===== src/rtl/mem_stage_sram_ctrl_pkg.sv =====
// Shared definitions for the MEM-stage SRAM controller: FSM states, defaults and widths.
package mem_stage_sram_ctrl_pkg;

    typedef enum logic [1:0] {
        S_IDLE = 2'd0,
        S_LO   = 2'd1,
        S_HI   = 2'd2,
        S_DONE = 2'd3
    } mem_state_t;

    localparam int unsigned SRAM_WAIT_DEF = 2;
    localparam logic [31:0] MEM_BASE_DEF  = 32'd1024;

    localparam int unsigned ADDR_W = 18;
    localparam int unsigned WORD_W = 17;
    localparam int unsigned HALF_W = 16;
    localparam int unsigned CNT_W  = 4;

    // Byte address to 32-bit SRAM word index; upper bits are deliberately dropped.
    function automatic logic [WORD_W-1:0] word_addr(input logic [31:0] addr,
                                                    input logic [31:0] base);
        return WORD_W'((addr - base) >> 2);
    endfunction

endpackage


===== src/rtl/mem_stage_sram_ctrl_if.sv =====
// External 16-bit SRAM bus between the MEM-stage controller (master) and the SRAM (slave).
interface mem_stage_sram_ctrl_if;
    import mem_stage_sram_ctrl_pkg::*;

    logic [ADDR_W-1:0] SRAM_ADDR;
    logic              SRAM_WE_N;
    logic [HALF_W-1:0] sram_dq_out;
    logic              sram_dq_oe;
    logic [HALF_W-1:0] sram_dq_in;

    modport master (
        output SRAM_ADDR,
        output SRAM_WE_N,
        output sram_dq_out,
        output sram_dq_oe,
        input  sram_dq_in
    );

    modport slave (
        input  SRAM_ADDR,
        input  SRAM_WE_N,
        input  sram_dq_out,
        input  sram_dq_oe,
        output sram_dq_in
    );

endinterface


===== src/rtl/mem_stage_sram_ctrl_sram_half_access.sv =====
// Wait counter and per-half timing for one 16-bit SRAM half-access (shared by LO and HI).
module sram_half_access
    import mem_stage_sram_ctrl_pkg::*;
#(
    parameter int unsigned WAIT = SRAM_WAIT_DEF
) (
    input  logic clk,
    input  logic rst_n,
    input  logic i_active,
    output logic o_strobe,
    output logic o_last
);

    logic [CNT_W-1:0] r_cnt;

    // Last cycle of a half is the capture point and the setup/hold gap for writes.
    assign o_last   = i_active && (r_cnt == CNT_W'(WAIT - 1));
    assign o_strobe = i_active && !o_last;

    always_ff @(posedge clk or negedge rst_n) begin
        if (!rst_n) begin
            r_cnt <= '0;
        end else if (!i_active || o_last) begin
            r_cnt <= '0;
        end else begin
            r_cnt <= r_cnt + 1'b1;
        end
    end

endmodule


===== src/rtl/mem_stage_sram_ctrl.sv =====
// MEM pipeline stage driving a 16-bit SRAM as two half-word accesses per 32-bit load/store.
// Optional address range/alignment checking is enabled by defining MEM_ADDR_CHECK_EN.
module mem_stage_sram_ctrl
    import mem_stage_sram_ctrl_pkg::*;
#(
    parameter int unsigned SRAM_WAIT = SRAM_WAIT_DEF,
    parameter logic [31:0] MEM_BASE  = MEM_BASE_DEF
) (
    input  logic        clk,
    input  logic        rst_n,
    input  logic        WB_EN_in,
    input  logic        MEM_R_EN_in,
    input  logic        MEM_W_EN_in,
    input  logic [3:0]  Dest_in,
    input  logic [31:0] ALU_Res_in,
    input  logic [31:0] Val_Rm_in,
    output logic        WB_EN_out,
    output logic        MEM_R_EN_out,
    output logic [3:0]  Dest_out,
    output logic [31:0] ALU_Res_out,
    output logic [31:0] Mem_Data_out,
    output logic        freeze,
`ifdef MEM_ADDR_CHECK_EN
    output logic        addr_err,
`endif
    mem_stage_sram_ctrl_if.master sram
);

    mem_state_t        r_state;
    logic [ADDR_W-1:0] r_addr;
    logic [HALF_W-1:0] r_lo_stage;
    logic [31:0]       r_mem_data;

    logic              w_req;
    logic              w_wr;
    logic              w_active;
    logic              w_strobe;
    logic              w_last;
    logic              w_addr_bad;
    logic [WORD_W-1:0] w_word;

    assign WB_EN_out    = WB_EN_in;
    assign MEM_R_EN_out = MEM_R_EN_in;
    assign Dest_out     = Dest_in;
    assign ALU_Res_out  = ALU_Res_in;

    assign w_req    = MEM_R_EN_in || MEM_W_EN_in;
    assign w_wr     = MEM_W_EN_in;
    assign w_active = (r_state == S_LO) || (r_state == S_HI);
    assign w_word   = word_addr(ALU_Res_in, MEM_BASE);

`ifdef MEM_ADDR_CHECK_EN
    logic [31:0] w_off;
    logic        r_addr_err;

    assign w_off      = ALU_Res_in - MEM_BASE;
    assign w_addr_bad = (ALU_Res_in < MEM_BASE) || (|w_off[31:WORD_W+2]) || (|ALU_Res_in[1:0]);
    assign addr_err   = r_addr_err;

    always_ff @(posedge clk or negedge rst_n) begin
        if (!rst_n) begin
            r_addr_err <= 1'b0;
        end else begin
            r_addr_err <= (r_state == S_IDLE) && w_req && w_addr_bad;
        end
    end
`else
    assign w_addr_bad = 1'b0;
`endif

    sram_half_access #(
        .WAIT (SRAM_WAIT)
    ) u_half (
        .clk      (clk),
        .rst_n    (rst_n),
        .i_active (w_active),
        .o_strobe (w_strobe),
        .o_last   (w_last)
    );

    // Low half is staged so Mem_Data_out only changes when a whole read completes.
    always_ff @(posedge clk or negedge rst_n) begin
        if (!rst_n) begin
            r_state    <= S_IDLE;
            r_addr     <= '0;
            r_lo_stage <= '0;
            r_mem_data <= '0;
        end else begin
            case (r_state)
                S_IDLE: begin
                    if (w_req && w_addr_bad) begin
                        r_state    <= S_DONE;
                        r_mem_data <= '0;
                    end else if (w_req) begin
                        r_state <= S_LO;
                        r_addr  <= {w_word, 1'b0};
                    end
                end
                S_LO: begin
                    if (!w_req) begin
                        r_state <= S_IDLE;
                    end else if (w_last) begin
                        if (!w_wr) r_lo_stage <= sram.sram_dq_in;
                        r_addr  <= {w_word, 1'b1};
                        r_state <= S_HI;
                    end
                end
                S_HI: begin
                    if (!w_req) begin
                        r_state <= S_IDLE;
                    end else if (w_last) begin
                        if (!w_wr) r_mem_data <= {sram.sram_dq_in, r_lo_stage};
                        r_state <= S_DONE;
                    end
                end
                default: r_state <= S_IDLE;
            endcase
        end
    end

    assign freeze           = w_req && (r_state != S_DONE);
    assign Mem_Data_out     = r_mem_data;
    assign sram.SRAM_ADDR   = r_addr;
    assign sram.SRAM_WE_N   = !(w_wr && w_strobe);
    assign sram.sram_dq_oe  = w_wr && w_strobe;
    assign sram.sram_dq_out = (r_state == S_HI) ? Val_Rm_in[31:16] : Val_Rm_in[15:0];

endmodule


===== src/flat_wrapper.sv =====
// flat-port wrapper written by rule: the top's interface ports become plain ports
module mem_stage_sram_ctrl_flat import mem_stage_sram_ctrl_pkg::*;
#(
    parameter int unsigned SRAM_WAIT = SRAM_WAIT_DEF,
    parameter logic [31:0] MEM_BASE  = MEM_BASE_DEF
)
  (clk, rst_n, WB_EN_in, MEM_R_EN_in, MEM_W_EN_in, Dest_in, ALU_Res_in, Val_Rm_in, WB_EN_out, MEM_R_EN_out, Dest_out, ALU_Res_out, Mem_Data_out, freeze, sram_SRAM_ADDR, sram_SRAM_WE_N, sram_sram_dq_out, sram_sram_dq_oe, sram_sram_dq_in);
  mem_stage_sram_ctrl_if sram_i ();
  input  logic clk;
  input  logic rst_n;
  input  logic WB_EN_in;
  input  logic MEM_R_EN_in;
  input  logic MEM_W_EN_in;
  input  logic [3:0] Dest_in;
  input  logic [31:0] ALU_Res_in;
  input  logic [31:0] Val_Rm_in;
  output logic WB_EN_out;
  output logic MEM_R_EN_out;
  output logic [3:0] Dest_out;
  output logic [31:0] ALU_Res_out;
  output logic [31:0] Mem_Data_out;
  output logic freeze;
  output wire logic [$bits(sram_i.SRAM_ADDR)-1:0] sram_SRAM_ADDR;
  output wire logic [$bits(sram_i.SRAM_WE_N)-1:0] sram_SRAM_WE_N;
  output wire logic [$bits(sram_i.sram_dq_out)-1:0] sram_sram_dq_out;
  output wire logic [$bits(sram_i.sram_dq_oe)-1:0] sram_sram_dq_oe;
  input wire logic [$bits(sram_i.sram_dq_in)-1:0] sram_sram_dq_in;
  assign sram_SRAM_ADDR = sram_i.SRAM_ADDR;
  assign sram_SRAM_WE_N = sram_i.SRAM_WE_N;
  assign sram_sram_dq_out = sram_i.sram_dq_out;
  assign sram_sram_dq_oe = sram_i.sram_dq_oe;
  assign sram_i.sram_dq_in = sram_sram_dq_in;
  mem_stage_sram_ctrl #(.SRAM_WAIT(SRAM_WAIT), .MEM_BASE(MEM_BASE)) u_core (.clk(clk), .rst_n(rst_n), .WB_EN_in(WB_EN_in), .MEM_R_EN_in(MEM_R_EN_in), .MEM_W_EN_in(MEM_W_EN_in), .Dest_in(Dest_in), .ALU_Res_in(ALU_Res_in), .Val_Rm_in(Val_Rm_in), .WB_EN_out(WB_EN_out), .MEM_R_EN_out(MEM_R_EN_out), .Dest_out(Dest_out), .ALU_Res_out(ALU_Res_out), .Mem_Data_out(Mem_Data_out), .freeze(freeze), .sram(sram_i));
endmodule

===== config.mk =====
export PLATFORM = ihp-sg13g2
export DESIGN_NAME = mem_stage_sram_ctrl_flat
export DESIGN_NICKNAME = d
export VERILOG_FILES = /design/src/rtl/mem_stage_sram_ctrl_pkg.sv /design/src/rtl/mem_stage_sram_ctrl_if.sv /design/src/rtl/mem_stage_sram_ctrl_sram_half_access.sv /design/src/rtl/mem_stage_sram_ctrl.sv /design/src/flat_wrapper.sv
export SDC_FILE = /design/constraint.sdc
export NUM_CORES = 1
export LEC_CHECK = 0
export ABC_AREA = 1
export BUFFER_PORTS_ARGS = -buffer_cell sg13g2_buf_2
export CAP_MARGIN = 20
export CORE_AREA = 22 22 146 149
export DETAILED_ROUTE_END_ITERATION = 10
export DIE_AREA = 0 0 168 171
export GPL_TIMING_DRIVEN = 0
export HOLD_SLACK_MARGIN = 0.08
export PLACE_DENSITY = 0.74
export SYNTH_ARGS = -nofsm -noshare
export SYNTH_HDL_FRONTEND = slang
export SYNTH_HIERARCHICAL = 1
export SYNTH_SLANG_ARGS = --single-unit

===== constraint.sdc =====
create_clock -name clk -period 1.3 [get_ports clk]
set_clock_uncertainty 0.05 [all_clocks]
set_input_delay 0 -clock clk [delete_from_list [all_inputs] [get_ports clk]]
set_output_delay 0 -clock clk [all_outputs]
set_load 0.02 [all_outputs]

## Yosys cells after proc, flatten, opt, wreduce, memory -nomap -nowiden

Index checks and enable logic that the tools add are counted.
Widths: inputs -> output; s select.

- Equality and inequality tests: 9
- Add/subtract/negate cells: 2
- Bitwise gates (word level): 1
- Multiplexer cells: 12
- Reductions and logical operators: 16

Operators with widths:

| kind | number |
|---|---|
| $mux 18 | 3 |
| $pmux 18 s2 | 1 |
| $sub 19x11->19 const B | 1 |
| $mux 16 | 1 |
| $reduce_and 4->1 | 3 |
| $mux 2 | 5 |
| $ne 3x3->1 const B | 2 |
| $pmux 2 s3 | 1 |
| $add 4x1->4 const B | 1 |
| $eq 4x1->1 const B | 1 |
| $logic_and 1x1->1 | 4 |
| $mux 4 | 1 |
| $ne 2x1->1 const B | 2 |
| $ne 2x2->1 const B | 2 |
| $logic_not 1->1 | 3 |
| $logic_or 1x1->1 | 3 |
| $reduce_and 3->1 | 1 |
| $eq 2x1->1 const B | 1 |
| $eq 2x2->1 const B | 1 |
| $logic_not 2->1 | 1 |
| $reduce_bool 2->1 | 1 |
| $not 1->1 | 1 |

- Bits in registers: 72
- Output and inout bits: 107
- Input bits: 89

## Depth between registers and ports, before layout

Gate-level depths: netlist of the first run.

- Depth after elaboration: 7
- Mapped depth: 13
- Gate-level depth less buffers: 10

## Modules after synthesis

The synthesis of the first run kept the hierarchy.

By module, submodules not included:

| module | area each (um2) | sequential area each (um2) | instances | cells each |
|---|---|---|---|---|
| mem_stage_sram_ctrl | 5657.3 | 3331.2 | 1 | 303 |
| sram_half_access | 381.0 | 196.0 | 1 | 24 |

## Worst setup path before layout of the first run

No wires, ideal clock.

- Path kind: flip-flop to flip-flop
- From: register u_core.r_state[1]
- To: register u_core.r_addr[13] (netlist: u_core/sram.SRAM_ADDR[13])
- Cell stages (with the launch flop): 14
- Period minus slack after synthesis: 1.346 ns
- Buffers on the path: 3
- Arrival time: 1.179 ns
- Library setup time: 0.117 ns
- Setup slack: -0.046 ns
- Required time: 1.133 ns
- Cells stage by stage: dfrbpq_1 > inv_1 > nor2_1 > buf_4 > inv_1 > nand2_1 > and3_1 > o21ai_1 > nor2_1 > buf_4 > inv_2 > buf_8 > a21oi_1 > a21o_1

- Word-level cells in the longest chain between the ends: 5
- Elaborated cells on any way between the ends: 11
- Classes of those cells: eq/ne (5); mux (1); reduce/logical (5)

RTL lines:

| what | RTL line | source |
|---|---|---|
| start: declaration | mem_stage_sram_ctrl.sv:29 | `mem_state_t r_state;` |
| start signal: assignment | mem_stage_sram_ctrl.sv:84 | `r_state <= S_IDLE;` |
| start signal: assignment | mem_stage_sram_ctrl.sv:92 | `r_state <= S_DONE;` |
| start signal: assignment | mem_stage_sram_ctrl.sv:95 | `r_state <= S_LO;` |
| $eq 2x1->1 / $eq 2x2->1 (equally long branches) | mem_stage_sram_ctrl.sv:49 | `assign w_active = (r_state == S_LO) \|\| (r_state == S_HI);` |
| $logic_or 1x1->1 (*) | mem_stage_sram_ctrl.sv:49 |  |
| named net u_core.w_active | mem_stage_sram_ctrl.sv:36 | `logic w_active;` |
| $logic_and 1x1->1 (*) | mem_stage_sram_ctrl_sram_half_access.sv:17 | `assign o_last = i_active && (r_cnt == CNT_W'(WAIT - 1));` |
| named net u_core.w_last | mem_stage_sram_ctrl.sv:38 | `logic w_last;` |
| $ne 2x2->1 (no source line) (*) | n/a |  |
| $reduce_and 4->1 (no source line) (*) | n/a |  |
| end signal: assignment | mem_stage_sram_ctrl.sv:96 | `r_addr <= {w_word, 1'b0};` |
| end signal: assignment | mem_stage_sram_ctrl.sv:104 | `r_addr <= {w_word, 1'b1};` |
| end: declaration | mem_stage_sram_ctrl.sv:30 | `logic [ADDR_W-1:0] r_addr;` |

The timed path passes the listed nets; every way through them passes the cells marked *.
A chain may end at the register's enable or synchronous reset.

## Worst setup path in the final report of the first run

- From: register u_core.r_state[1]
- To: register u_core.r_mem_data[23] (netlist: u_core/Mem_Data_out[23])

- Word-level cells in the longest chain between the ends: 4
- Elaborated cells on any way between the ends: 5
- Classes of those cells: eq/ne (2); reduce/logical (3)

RTL lines:

| what | RTL line | source |
|---|---|---|
| $eq 2x1->1 / $eq 2x2->1 (equally long branches) | mem_stage_sram_ctrl.sv:49 |  |
| $logic_or 1x1->1 (*) | mem_stage_sram_ctrl.sv:49 |  |
| named net u_core.w_active | mem_stage_sram_ctrl.sv:36 |  |
| $logic_and 1x1->1 (*) | mem_stage_sram_ctrl_sram_half_access.sv:17 |  |
| named net u_core.w_last | mem_stage_sram_ctrl.sv:38 |  |
| $reduce_and 4->1 (no source line) (*) | n/a |  |
| end signal: assignment | mem_stage_sram_ctrl.sv:112 | `if (!w_wr) r_mem_data <= {sram.sram_dq_in, r_lo_stage};` |
| end: declaration | mem_stage_sram_ctrl.sv:32 | `logic [31:0] r_mem_data;` |

Marked as above.

==> out/qor.txt, run 1 <==
RePlAce Congestion -> 0.572
Tmin final -> 1.41 ns
Drt wl/cell -> 28.1 µm
Net switching power -> 2.32 mW
Fillers -> 748
Mapped cell area -> 6040 µm²
Sequential Power Share -> 0.481
Synth cell types -> 25
Fin. max-slew vios -> 0
Switching Share -> 0.255
Worst skew pair latency -> 0.33 ns
Clock tree root driver cell -> buf_4
Post-route ant nets -> 0
# diodes -> 0
Register bit count reported by yosys -> 72
Final Setup Violations -> 76
Failing checks -> negative hold slack, max-fanout violations, negative setup slack
Clock Tree Buf Depth -> 2
Area fraction of the dominant cell type after synthesis -> 0.584
1st-iter DRT viols -> 130
Clock-pin slew on the worst setup and hold paths -> 0.04 ns
Part of the Yosys area used for sequential elements -> 0.584
Total power draw -> 9.12 mW
Max-fanout violation count -> 1
Total I/O pin count -> 196
Gr usage total -> 0.0822
WP data arrival -> 1.56 ns
Crit share post-route -> 1.09
Clk pwr share -> 0.181
Die area -> 28700 µm²
Length of the first detailed-routing pass in iterations -> 5
Share of cells above drive strength 1 -> 0.433
Worst Hold End -> u_core/r_lo_stage[7]
Reg2Reg Setup Slack -> -0.11 ns
Min Hold Slack -> -0.182 ns
Yosys warnings -> 5
Post-place setup slack -> -0.769 ns
Hold WC Path Type -> in -> reg
GRT overflow -> 0
Cell Rows -> 33
Worst VDD drop -> 16300 µV
Initial core utilization -> 0.391
Post-Syn Nets -> 416
CP Launch Type -> flop
Worst-margin pin slew -> 0.285 ns
Post-Place Cells -> 526
Total CTS buffers -> 17
F_max -> 708 MHz
Leak pwr -> 430 nW
Setup ws final -> -0.112 ns
Post-Route WL -> 17600 µm
Critical Path RT -> 1.45 ns
Layout Nets -> 702
Yosys top cell by area -> dfrbpq_1
Hold path depth -> 3
Port buffer count -> 175
Die height -> 171 µm
RSZ-0062 raised after global routing -> true
Post-DP HPWL -> 13400 µm
CTS tree -> built
Clock sinks -> 72
Hold Fails Final Rpt -> 2
Comb power frac -> 0.338
Initial antenna violation count -> 0
Critical setup path kind -> reg -> reg
Max cap viols -> 0
Vias per inst -> 5.12
Max_slew headroom -> 0.886
Largest net degree at the start of global routing -> 17
Worst setup EP type -> flop
P per Cell Area -> 896 nW/µm²
HP Start -> sram_sram_dq_in[7]
Well Taps -> 0
Worst r2r src -> u_core/r_state[1]
First-pass GRT wire length -> 25400 µm
Non-filler instance count after layout -> 626
H-tree depth -> 4
Area of the core -> 15400 µm²
Vias -> 3203
Crit Path Max Fanout -> 8
P_int -> 6.80 mW
Die span in x -> 168 µm
Setup_tns -> -4.39 ns
R2R cell count -> 14
Status -> finished, violations left
Synth top area cells -> dfrbpq_1 58%, mux2_1 12%, nand2_1 5.6%, o21ai_1 5.4%, buf_1 5.0%
RR Endpoint -> u_core/Mem_Data_out[23]
Drt drc -> 0
Synth Area per Inst -> 18.5 µm²
Area growth syn-to-layout -> 68.6%
Vias in the first global route -> 3281
Syn Inst Count -> 327
[cell usage after synthesis]
cell type  count
buf_4          6
nor2_1        11
nand4_1        1
nor2b_1        4
buf_8          2
nand2_2        2
nor2_2         3
a21oi_1       10
inv_2          3
o21ai_1       36
nor3_2         1
nand3_1        3
or2_1          1
buf_2          1
and3_1         1
nand2_1       47
mux2_1        40
a21o_1         4
dfrbpq_1      72
inv_1         30
xor2_1         3
a21oi_2        1
nor3_1         1
buf_1         42
xnor2_1        2
[cell type report]
| cell class | count | area [µm²] | area share |
|---|---|---|---|
| clock inverter | 8 | 43.5 | 0.00428 |
| clock buffer | 24 | 443 | 0.0435 |
| multi-input combinational | 171 | 1980 | 0.194 |
| timing repair buffer | 270 | 3430 | 0.336 |
| buffer | 48 | 559 | 0.0549 |
| sequential | 72 | 3530 | 0.347 |
| inverter | 33 | 205 | 0.0201 |
[kinds of logic (layout without fill, tap and decap cells)]
logic type / count (synthesis) / in the layout / synth area share
multiplexers: 40 / 40 / 0.120
XOR/XNOR: 5 / 5 / 0.0120
AO/OA/AOI/OAI: 51 / 51 / 0.0799
flip-flops: 72 / 72 / 0.584
buffers and inverters: 84 / 383 / 0.105
AND/OR/NAND/NOR: 75 / 75 / 0.0989
[registers in the layout (all words and copies together), names as in the netlist]
name	count
u_core/r_lo_stage	16
u_core/u_half/r_cnt	4
u_core/Mem_Data_out	32
u_core/r_state	2
u_core/sram.SRAM_ADDR	18
[power by group through the flow]
stage	clock network, mW	logic (mW)	registers [mW]
after CTS	1.67	2.81	4.38
after floorplan	0	1.03	4.65
after global placement	0	2.15	4.37
after global routing	1.76	3.29	4.45
after detailed placement	0	2.24	4.40
final	1.65	3.08	4.39
[worst max-delay path by stage]
stage	start	endpoint	slack, ns	cells past startpoint
floorplan	u_core/r_state[1]	u_core/sram.SRAM_ADDR[13]	0.005	13
global placement	u_core/r_state[1]	u_core/r_lo_stage[8]	-0.19	11
detailed placement	u_core/r_state[1]	u_core/sram.SRAM_ADDR[13]	-0.77	16
CTS	u_core/r_state[1]	u_core/r_lo_stage[7]	-0.11	13
global route	u_core/r_state[1]	u_core/Mem_Data_out[23]	-0.20	13
finish	u_core/r_state[1]	u_core/Mem_Data_out[23]	-0.11	14
[what timing repair did]
action	in CTS	in global routing
endpoints found under the setup margin	84	82
resized for setup	80	50
hold buffers	36	1
pin swaps	11	14
setup buffers	24	15
endpoints found under the hold margin	53	4
[placed cells by master, fill, tap and decap left out, types with 11 or more instances in the layout]
cell / count
nor2_2: 11
buf_16: 19
nand2_1: 37
dfrbpq_1: 70
dlygate4sd3_1: 37
mux2_1: 40
nand2_2: 12
inv_1: 35
o21ai_1: 36
buf_8: 33
buf_2: 175
buf_1: 74
[per-layer routing]
metal   share of wire  up-vias  GRT usage  wire [µm]
Metal2           0.62     1488      0.237      10900
Metal3           0.36       49      0.109       6400
Metal4          0.018        0          0        321
Metal1              -     1666          -          -
Metal5              0        -          0          0
[stage by stage]
stage | instance area, µm² | utilization
floorplan | 6060 | -
global placement | 7650 | 0.495
detailed placement | 7830 | 0.507
CTS | 9660 | 0.625
global route | 10200 | 0.659
finish | 10200 | 0.659
[worst max-delay path, cell delays in order (launching register included)]
cell and delay, ns:
dfrbpq_2 0.19, inv_2 0.03, nor2_2 0.09, buf_8 0.09, inv_4 0.02, nand2_2 0.03
and3_2 0.14, nand2_2 0.05, nor2_2 0.07, nand2_2 0.08, buf_8 0.09, buf_16 0.07
buf_16 0.07, buf_16 0.07, o21ai_1 0.11
Note: power is estimated with default switching activity, not from simulation.
==> inputs of run 2 (changes only) <==
--- a/config.mk
+++ b/config.mk
@@ -14,5 +14,5 @@
 export GPL_TIMING_DRIVEN = 0
 export HOLD_SLACK_MARGIN = 0.08
-export PLACE_DENSITY = 0.74
+export PLACE_DENSITY = 0.71
 export SYNTH_ARGS = -nofsm -noshare
 export SYNTH_HDL_FRONTEND = slang
==> constraint.sdc (replaced) <==
create_clock -name clk -period 1.6 [get_ports clk]
set_clock_uncertainty 0.05 [all_clocks]
set_input_delay 0 -clock clk [delete_from_list [all_inputs] [get_ports clk]]
set_output_delay 0 -clock clk [all_outputs]
set_load 0.01 [all_outputs]
==> run 2 against run 1 <==
Compared with the run above: the run ends with max-fanout violations unresolved; via count is 1.9% lower; combinational power is 37% lower; sequential cell count stayed put; cell count is 0.96% lower; first-iteration DRC count is 17% higher; sequential share of layout area is 2.7 points higher; global-route usage is 0.090 points higher; design area is 7.1% lower; clock power is 24% lower; register-to-register slack better by 0.20 ns; critical path depth is 3 higher.
==> out/qor.txt, run 2 (same netlist as run 1, synthesis figures left out) <==
Initial antenna violation count -> 0 (unchanged)
Failing checks -> max-fanout violations (was negative hold slack, max-fanout violations, negative setup slack)
Critical Path RT -> 1.76 ns (was 1.45 ns)
Fillers -> 774 (was 748)
Hold WC Path Type -> in -> out (was in -> reg)
1st-iter DRT viols -> 152 (was 130)
CP bufs+invs -> 12 (was 7)
Post-route ant nets -> 0 (unchanged)
Worst setup EP type -> flop (unchanged)
First-pass GRT wire length -> 25600 µm (was 25400 µm)
Core Util, Final -> 0.612 (was 0.659)
Initial core utilization -> 0.391 (unchanged)
# diodes -> 0 (unchanged)
CP max-delay cell -> dfrbpq_2 (unchanged)
FF+latch area -> 3530 µm² (unchanged)
Total I/O pin count -> 196 (unchanged)
RePlAce Congestion -> 0.654 (was 0.572)
Share of cells above drive strength 1 -> 0.384 (was 0.433)
Commonest non-fill, non-tap cell in the layout -> buf_2 (unchanged)
P per Cell Area -> 714 nW/µm² (was 896 nW/µm²)
Commonest non-fill, non-tap cells in the layout -> 182 x buf_2, 70 x dfrbpq_1, 69 x buf_1 (was 175 x buf_2, 74 x buf_1, 70 x dfrbpq_1)
HP Start -> ALU_Res_in[20] (was sram_sram_dq_in[7])
RSZ-0062 raised after global routing -> true (unchanged)
Post-Route WL -> 17500 µm (was 17600 µm)
Clock sinks -> 72 (unchanged)
Worst skew pair latency -> 0.33 ns (about the same)
WP data arrival -> 1.67 ns (was 1.56 ns)
Min Hold Slack -> 0.0771 ns (was -0.182 ns)
Crit path launch -> u_core/r_state[1] (unchanged)
Well Taps -> 0 (unchanged)
Final Setup Violations -> 0 (was 76)
Footprint of the multi-input gates -> 1910 µm² (was 1980 µm²)
Port buffer count -> 175 (unchanged)
Die area -> 28700 µm² (unchanged)
Leak pwr -> 461 nW (was 430 nW)
Cell Rows -> 33 (unchanged)
Largest net degree at the start of global routing -> 17 (unchanged)
Clock-pin slew on the worst setup and hold paths -> 0.03 ns (was 0.04 ns)
Most common cell on crit path -> buf_1
Max reg flops -> 32 (unchanged)
Drt drc -> 0 (unchanged)
F_max -> 659 MHz (was 708 MHz)
Tmin final -> 1.52 ns (was 1.41 ns)
Slowest Stage Delay on Critical Path -> 0.20 ns (was 0.19 ns)
Die height -> 171 µm (unchanged)
Vias -> 3141 (was 3203)
CTS tree -> built (unchanged)
Max_slew headroom -> 0.889 (was 0.886)
Area growth syn-to-layout -> 56.6% (was 68.6%)
Critical setup path kind -> reg -> reg (unchanged)
Worst r2r src -> u_core/r_state[1] (unchanged)
Crit share post-route -> 0.948 (was 1.09)
CP Launch Type -> flop (unchanged)
Crit Path Max Fanout -> 3 (was 8)
Length of the first detailed-routing pass in iterations -> 4 (was 5)
Hold Fails Final Rpt -> 0 (was 2)
GRT overflow -> 0 (unchanged)
Worst path top cell family by delay -> buffers and inverters (was simple AND/OR/NAND/NOR gates)
Drt wl/cell -> 28.3 µm (was 28.1 µm)
Layout Nets -> 703 (was 702)
H-tree depth -> 4 (unchanged)
Area of the core -> 15400 µm² (unchanged)
Post-DP HPWL -> 13500 µm (was 13400 µm)
Total CTS buffers -> 17 (unchanged)
Worst-margin pin slew -> 0.277 ns (was 0.285 ns)
Fin. max-slew vios -> 0 (unchanged)
Clock tree root driver cell -> buf_4 (unchanged)
Vias per inst -> 5.07 (was 5.12)
Gr usage total -> 0.0831 (was 0.0822)
Die span in x -> 168 µm (unchanged)
Worst VDD drop -> 13600 µV (was 16300 µV)
Vias in the first global route -> 3359 (was 3281)
Clock Tree Buf Depth -> 2 (unchanged)
Max cap viols -> 0 (unchanged)
Max-fanout violation count -> 1 (unchanged)
Cell breakdown of the critical path -> inv_4 > nor2_2 > buf_8 > inv_4 > nand2_2 > and3_2 > o21ai_1 > buf_1 > buf_1 > buf_1 > buf_1 > buf_1 > buf_1 > buf_1 > buf_1 > buf_1 > nor2b_1 (was inv_2 > nor2_2 > buf_8 > inv_4 > nand2_2 > and3_2 > nand2_2 > nor2_2 > nand2_2 > buf_8 > buf_16 > buf_16 > buf_16 > o21ai_1)
Status -> finished, violations left (unchanged)
==> run 2: repair_timing <==
action	CTS	global route
pin swaps	3	4
setup buffers	13	3
hold buffers	53	0
resized for setup	21	26
setup endpoints to repair	73	45
hold endpoints to repair	74	0
==> run 2: worst register-to-register path: stages, from the launching register on <==
cell and delay [ns]:
dfrbpq_2 0.20, inv_4 0.03, nor2_2 0.08, buf_8 0.09
inv_4 0.02, nand2_2 0.04, and3_2 0.15, o21ai_1 0.09
buf_1 0.09, buf_1 0.06, buf_1 0.06, buf_1 0.06
buf_1 0.07, buf_1 0.06, buf_1 0.06, buf_1 0.06
buf_1 0.06, nor2b_1 0.05
==> run 2: final timing paths <==
path	end	slack [ns]	cells past startpoint
max	u_core/r_state[1]	0.08	17
min	ALU_Res_out[20]	0.08	2
max reg2reg	u_core/r_state[1]	0.08	17
min reg2reg	u_core/r_lo_stage[10]	0.24	2
max in group asynchronous	u_core/sram.SRAM_ADDR[13]	0.60	5
min in group asynchronous	u_core/r_lo_stage[9]	0.32	3
==> run 2: report_power, final <==
group	switching (mW)	internal [mW]
logic	0.858	1.09
clock network	0.490	0.767
registers	0.215	3.33
==> run 2: per-layer routing <==
| metal | track usage | vias up | wire (µm) |
|---|---|---|---|
| Metal1 | - | 1661 | - |
| Metal2 | 0.220 | 1422 | 9790 |
| Metal3 | 0.122 | 58 | 7270 |
| Metal4 | 0.00290 | 0 | 475 |
| Metal5 | 0 | - | 0 |
==> run 2: metrics by stage <==
stage | std cells | instance area (µm²) | power, mW | setup TNS [ns] | setup slack (ns)
global route | 620 | 9460 | 7.08 | -0.0271 | -0.0172
floorplan | 327 | 6040 | 4.38 | 0 | 0.254
global placement | 502 | 7630 | 5.06 | 0 | 0.00980
CTS | 618 | 9300 | 6.66 | 0 | 0.00537
finish | 620 | 9460 | 6.75 | 0 | 0.0834
detailed placement | 527 | 7810 | 5.15 | -21.11 | -0.536
==> run 2: area by class of cell <==
| class | instances | area share |
|---|---|---|
| inverter | 33 | 0.0221 |
| buffer | 50 | 0.0491 |
| multi-input combinational | 171 | 0.202 |
| timing repair buffer | 269 | 0.308 |
| clock inverter | 8 | 0.00460 |
| sequential | 72 | 0.373 |
| clock buffer | 17 | 0.0414 |
==> inputs of run 3 (changes only) <==
ABC_AREA = not set   (was 1)
CAP_MARGIN = not set   (was 20)
==> run 3 against run 2 <==
Compared with the run above: the run still ends with max-fanout violations unresolved; via count down 11%; combinational power about the same; core utilization down 0.53 points; critical endpoint is now u_core/Mem_Data_out[17]; highest routed layer unchanged; cell count down 11%.
==> out/qor.txt, run 3 <==
Status -> finished, violations left (unchanged)
Failing checks -> max-fanout violations (unchanged)
Tmin final -> 1.54 ns (was 1.52 ns)
Min Hold Slack -> 0.0782 ns (was 0.0771 ns)
Reg2Reg Setup Slack -> 0.06 ns (was 0.08 ns)
Die height -> 171 µm (unchanged)
Post-Syn Nets -> 345 (was 416)
Footprint of the multi-input gates -> 1990 µm² (was 1910 µm²)
CP Launch Type -> flop (unchanged)
Vias in the first global route -> 3105 (was 3359)
F_max -> 649 MHz (was 659 MHz)
WP data arrival -> 1.70 ns (was 1.67 ns)
Worst skew pair latency -> 0.33 ns (about the same)
Clock tree root driver cell -> buf_4 (unchanged)
Max cap viols -> 0 (unchanged)
FF+latch area -> 3530 µm² (unchanged)
Crit Path Max Fanout -> 8 (was 3)
Clock sinks -> 72 (unchanged)
Part of the Yosys area used for sequential elements -> 0.592 (was 0.584)
Count leader, synth -> mux2_1 (was dfrbpq_1)
Net switching power -> 1.47 mW (was 1.56 mW)
Clock-pin slew on the worst setup and hold paths -> 0.03 ns (about the same)
Top post-synthesis cells by count -> 76 x mux2_1, 72 x dfrbpq_1, 38 x buf_1 (was 72 x dfrbpq_1, 47 x nand2_1, 42 x buf_1)
Worst setup EP type -> flop (unchanged)
Layout Nets -> 634 (was 703)
Gr usage total -> 0.0763 (was 0.0831)
Yosys warnings -> 5 (unchanged)
Setup_tns -> 0 ns (unchanged)
Leak pwr -> 474 nW (was 461 nW)
Share of cells above drive strength 1 -> 0.399 (was 0.384)
Clk pwr share -> 0.183 (was 0.186)
Port buffer count -> 175 (unchanged)
Hold Fails Final Rpt -> 0 (unchanged)
Hold WC Path Type -> in -> out (unchanged)
Initial core utilization -> 0.386 (was 0.391)
Syn Inst Count -> 256 (was 327)
RSZ-0062 raised after global routing -> true (unchanged)
Switching Share -> 0.217 (was 0.232)
Top FF cell, synth -> dfrbpq_1 (unchanged)
Length of the first detailed-routing pass in iterations -> 4 (unchanged)
Drt drc -> 0 (unchanged)
Synth Area per Inst -> 23.3 µm² (was 18.5 µm²)
Clock Tree Buf Depth -> 2 (unchanged)
Routed wl Metal4 -> 126 µm (was 475 µm)
Worst VDD drop -> 13900 µV (was 13600 µV)
Commonest non-fill, non-tap cell in the layout -> buf_2 (unchanged)
Critical setup path kind -> reg -> reg (unchanged)
Mapped cell area -> 5960 µm² (was 6040 µm²)
Fin. max-slew vios -> 0 (unchanged)
Synth top area cells -> dfrbpq_1 59%, mux2_1 23%, buf_1 4.6%, buf_8 2.4%, xnor2_1 1.9% (was dfrbpq_1 58%, mux2_1 12%, nand2_1 5.6%, o21ai_1 5.4%, buf_1 5.0%)
Initial antenna violation count -> 0 (unchanged)
Non-filler instance count after layout -> 551 (was 620)
H-tree depth -> 4 (unchanged)
Area of the core -> 15400 µm² (unchanged)
First-pass GRT wire length -> 23500 µm (was 25600 µm)
Largest net degree at the start of global routing -> 17 (unchanged)
P per Cell Area -> 724 nW/µm² (was 714 nW/µm²)
Well Taps -> 0 (unchanged)
Die area -> 28700 µm² (unchanged)
Area growth syn-to-layout -> 57.3% (was 56.6%)
Metal3 WL -> 7600 µm (was 7270 µm)
Synth cell types -> 23 (was 25)
CTS tree -> built (unchanged)
Max-fanout violation count -> 1 (unchanged)
Vias per inst -> 5.08 (was 5.07)
Worst-margin pin slew -> 0.246 ns (was 0.277 ns)
Sequential Power Share -> 0.532 (was 0.526)
Drt wl/cell -> 29.2 µm (was 28.3 µm)
Area fraction of the dominant cell type after synthesis -> 0.592 (was 0.584)
1st-iter DRT viols -> 88 (was 152)
Comb power frac -> 0.284 (was 0.288)
Vias -> 2801 (was 3141)
Crit share post-route -> 0.963 (was 0.948)
Cell Rows -> 33 (unchanged)
Post-DP HPWL -> 12000 µm (was 13500 µm)
Final Setup Violations -> 0 (unchanged)
Total I/O pin count -> 196 (unchanged)
Max_slew headroom -> 0.902 (was 0.889)
Post-route ant nets -> 0 (unchanged)
Commonest non-fill, non-tap cells in the layout -> 181 x buf_2, 76 x mux2_1, 70 x dfrbpq_1 (was 182 x buf_2, 70 x dfrbpq_1, 69 x buf_1)
Design Area, Final -> 9380 µm² (was 9460 µm²)
Yosys top cell by area -> dfrbpq_1 (unchanged)
Total CTS buffers -> 17 (unchanged)
Post-Route WL -> 16100 µm (was 17500 µm)
Post-Place Cells -> 452 (was 527)
P_int -> 5.31 mW (was 5.19 mW)
GRT overflow -> 0 (unchanged)
Critical Path RT -> 1.76 ns (about the same)
# diodes -> 0 (unchanged)
Fillers -> 736 (was 774)
Total power draw -> 6.78 mW (was 6.75 mW)
Register bit count reported by yosys -> 72 (unchanged)
Max reg flops -> 32 (unchanged)
Metal2 Wirelength -> 8360 µm (was 9790 µm)
RePlAce Congestion -> 0.656 (was 0.654)
Die span in x -> 168 µm (unchanged)
Placed Area -> 7700 µm² (was 7810 µm²)
==> run 3: power by group through the flow <==
| stage | Clock, mW | Sequential [mW] | Combinational [mW] |
|---|---|---|---|
| 6_report | 1.24 | 3.61 | 1.93 |
| 5_1_grt | 1.35 | 3.67 | 2.08 |
| 4_1_cts | 1.27 | 3.62 | 1.87 |
| 3_5_place_dp | 0 | 3.65 | 1.69 |
| 3_3_place_gp | 0 | 3.63 | 1.62 |
| 2_1_floorplan | 0 | 3.69 | 0.862 |
==> run 3: worst max-delay path: stages, from the launching register on <==
cell and delay [ns]:
dfrbpq_2 0.18, nand2b_1 0.10, buf_8 0.09, buf_16 0.07, buf_16 0.07, nand2_2 0.03, and2_2 0.12, nand3b_1 0.15
nor2_2 0.14, buf_2 0.11, buf_8 0.08, buf_16 0.07, mux2_1 0.16
==> run 3: kinds of logic after synthesis <==
| logic type | Yosys count | synth area share |
|---|---|---|
| buffers and inverters | 48 | 0.0758 |
| AO/OA/AOI/OAI | 11 | 0.0167 |
| XOR/XNOR | 9 | 0.0219 |
| AND/OR/NAND/NOR | 40 | 0.0627 |
| multiplexers | 76 | 0.231 |
| flip-flops | 72 | 0.592 |
==> run 3: metal layers <==
metal,up-vias,share of wire,global-route usage
Metal3,22,0.47,0.127
Metal1,1493,-,-
Metal2,1286,0.52,0.184
Metal5,-,0,0
Metal4,0,0.0078,0.00113
==> run 3: cell type report <==
cell class              instances  share of cell area
inverters                       2             0.00116
multi-input cells             136               0.212
clock inverters                 8             0.00464
flip-flops and latches         72               0.377
clock buffers                  17              0.0418
plain buffers                  46              0.0519
repair buffers                270               0.312
==> run 3: metrics by stage <==
stage	utilization	worst slack, ns
floorplan	-	0.0585
global placement	0.489	-0.171
detailed placement	0.499	-0.551
CTS	0.596	0.0249
global route	0.607	-0.0280
finish	0.607	0.0597
==> run 3: what timing repair did <==
action                                 4_1_cts  5_1_grt
pin swaps                                    5        2
setup buffers                               10        8
gates resized for setup                     21        7
endpoints found under the hold margin       66        0
hold buffers                                56        0
setup endpoints to repair                   75       44
==> run 3: worst paths after layout <==
path,start,to,cells past startpoint
worst max-delay path,u_core/r_state[0],u_core/Mem_Data_out[17],12
worst min-delay path,ALU_Res_in[30],ALU_Res_out[30],2
worst max register to register,u_core/r_state[0],u_core/Mem_Data_out[17],12
worst min register to register,u_core/u_half/r_cnt[0],u_core/u_half/r_cnt[0],1
max in group asynchronous,rst_n,u_core/r_lo_stage[14],6
min in group asynchronous,rst_n,u_core/u_half/r_cnt[1],3
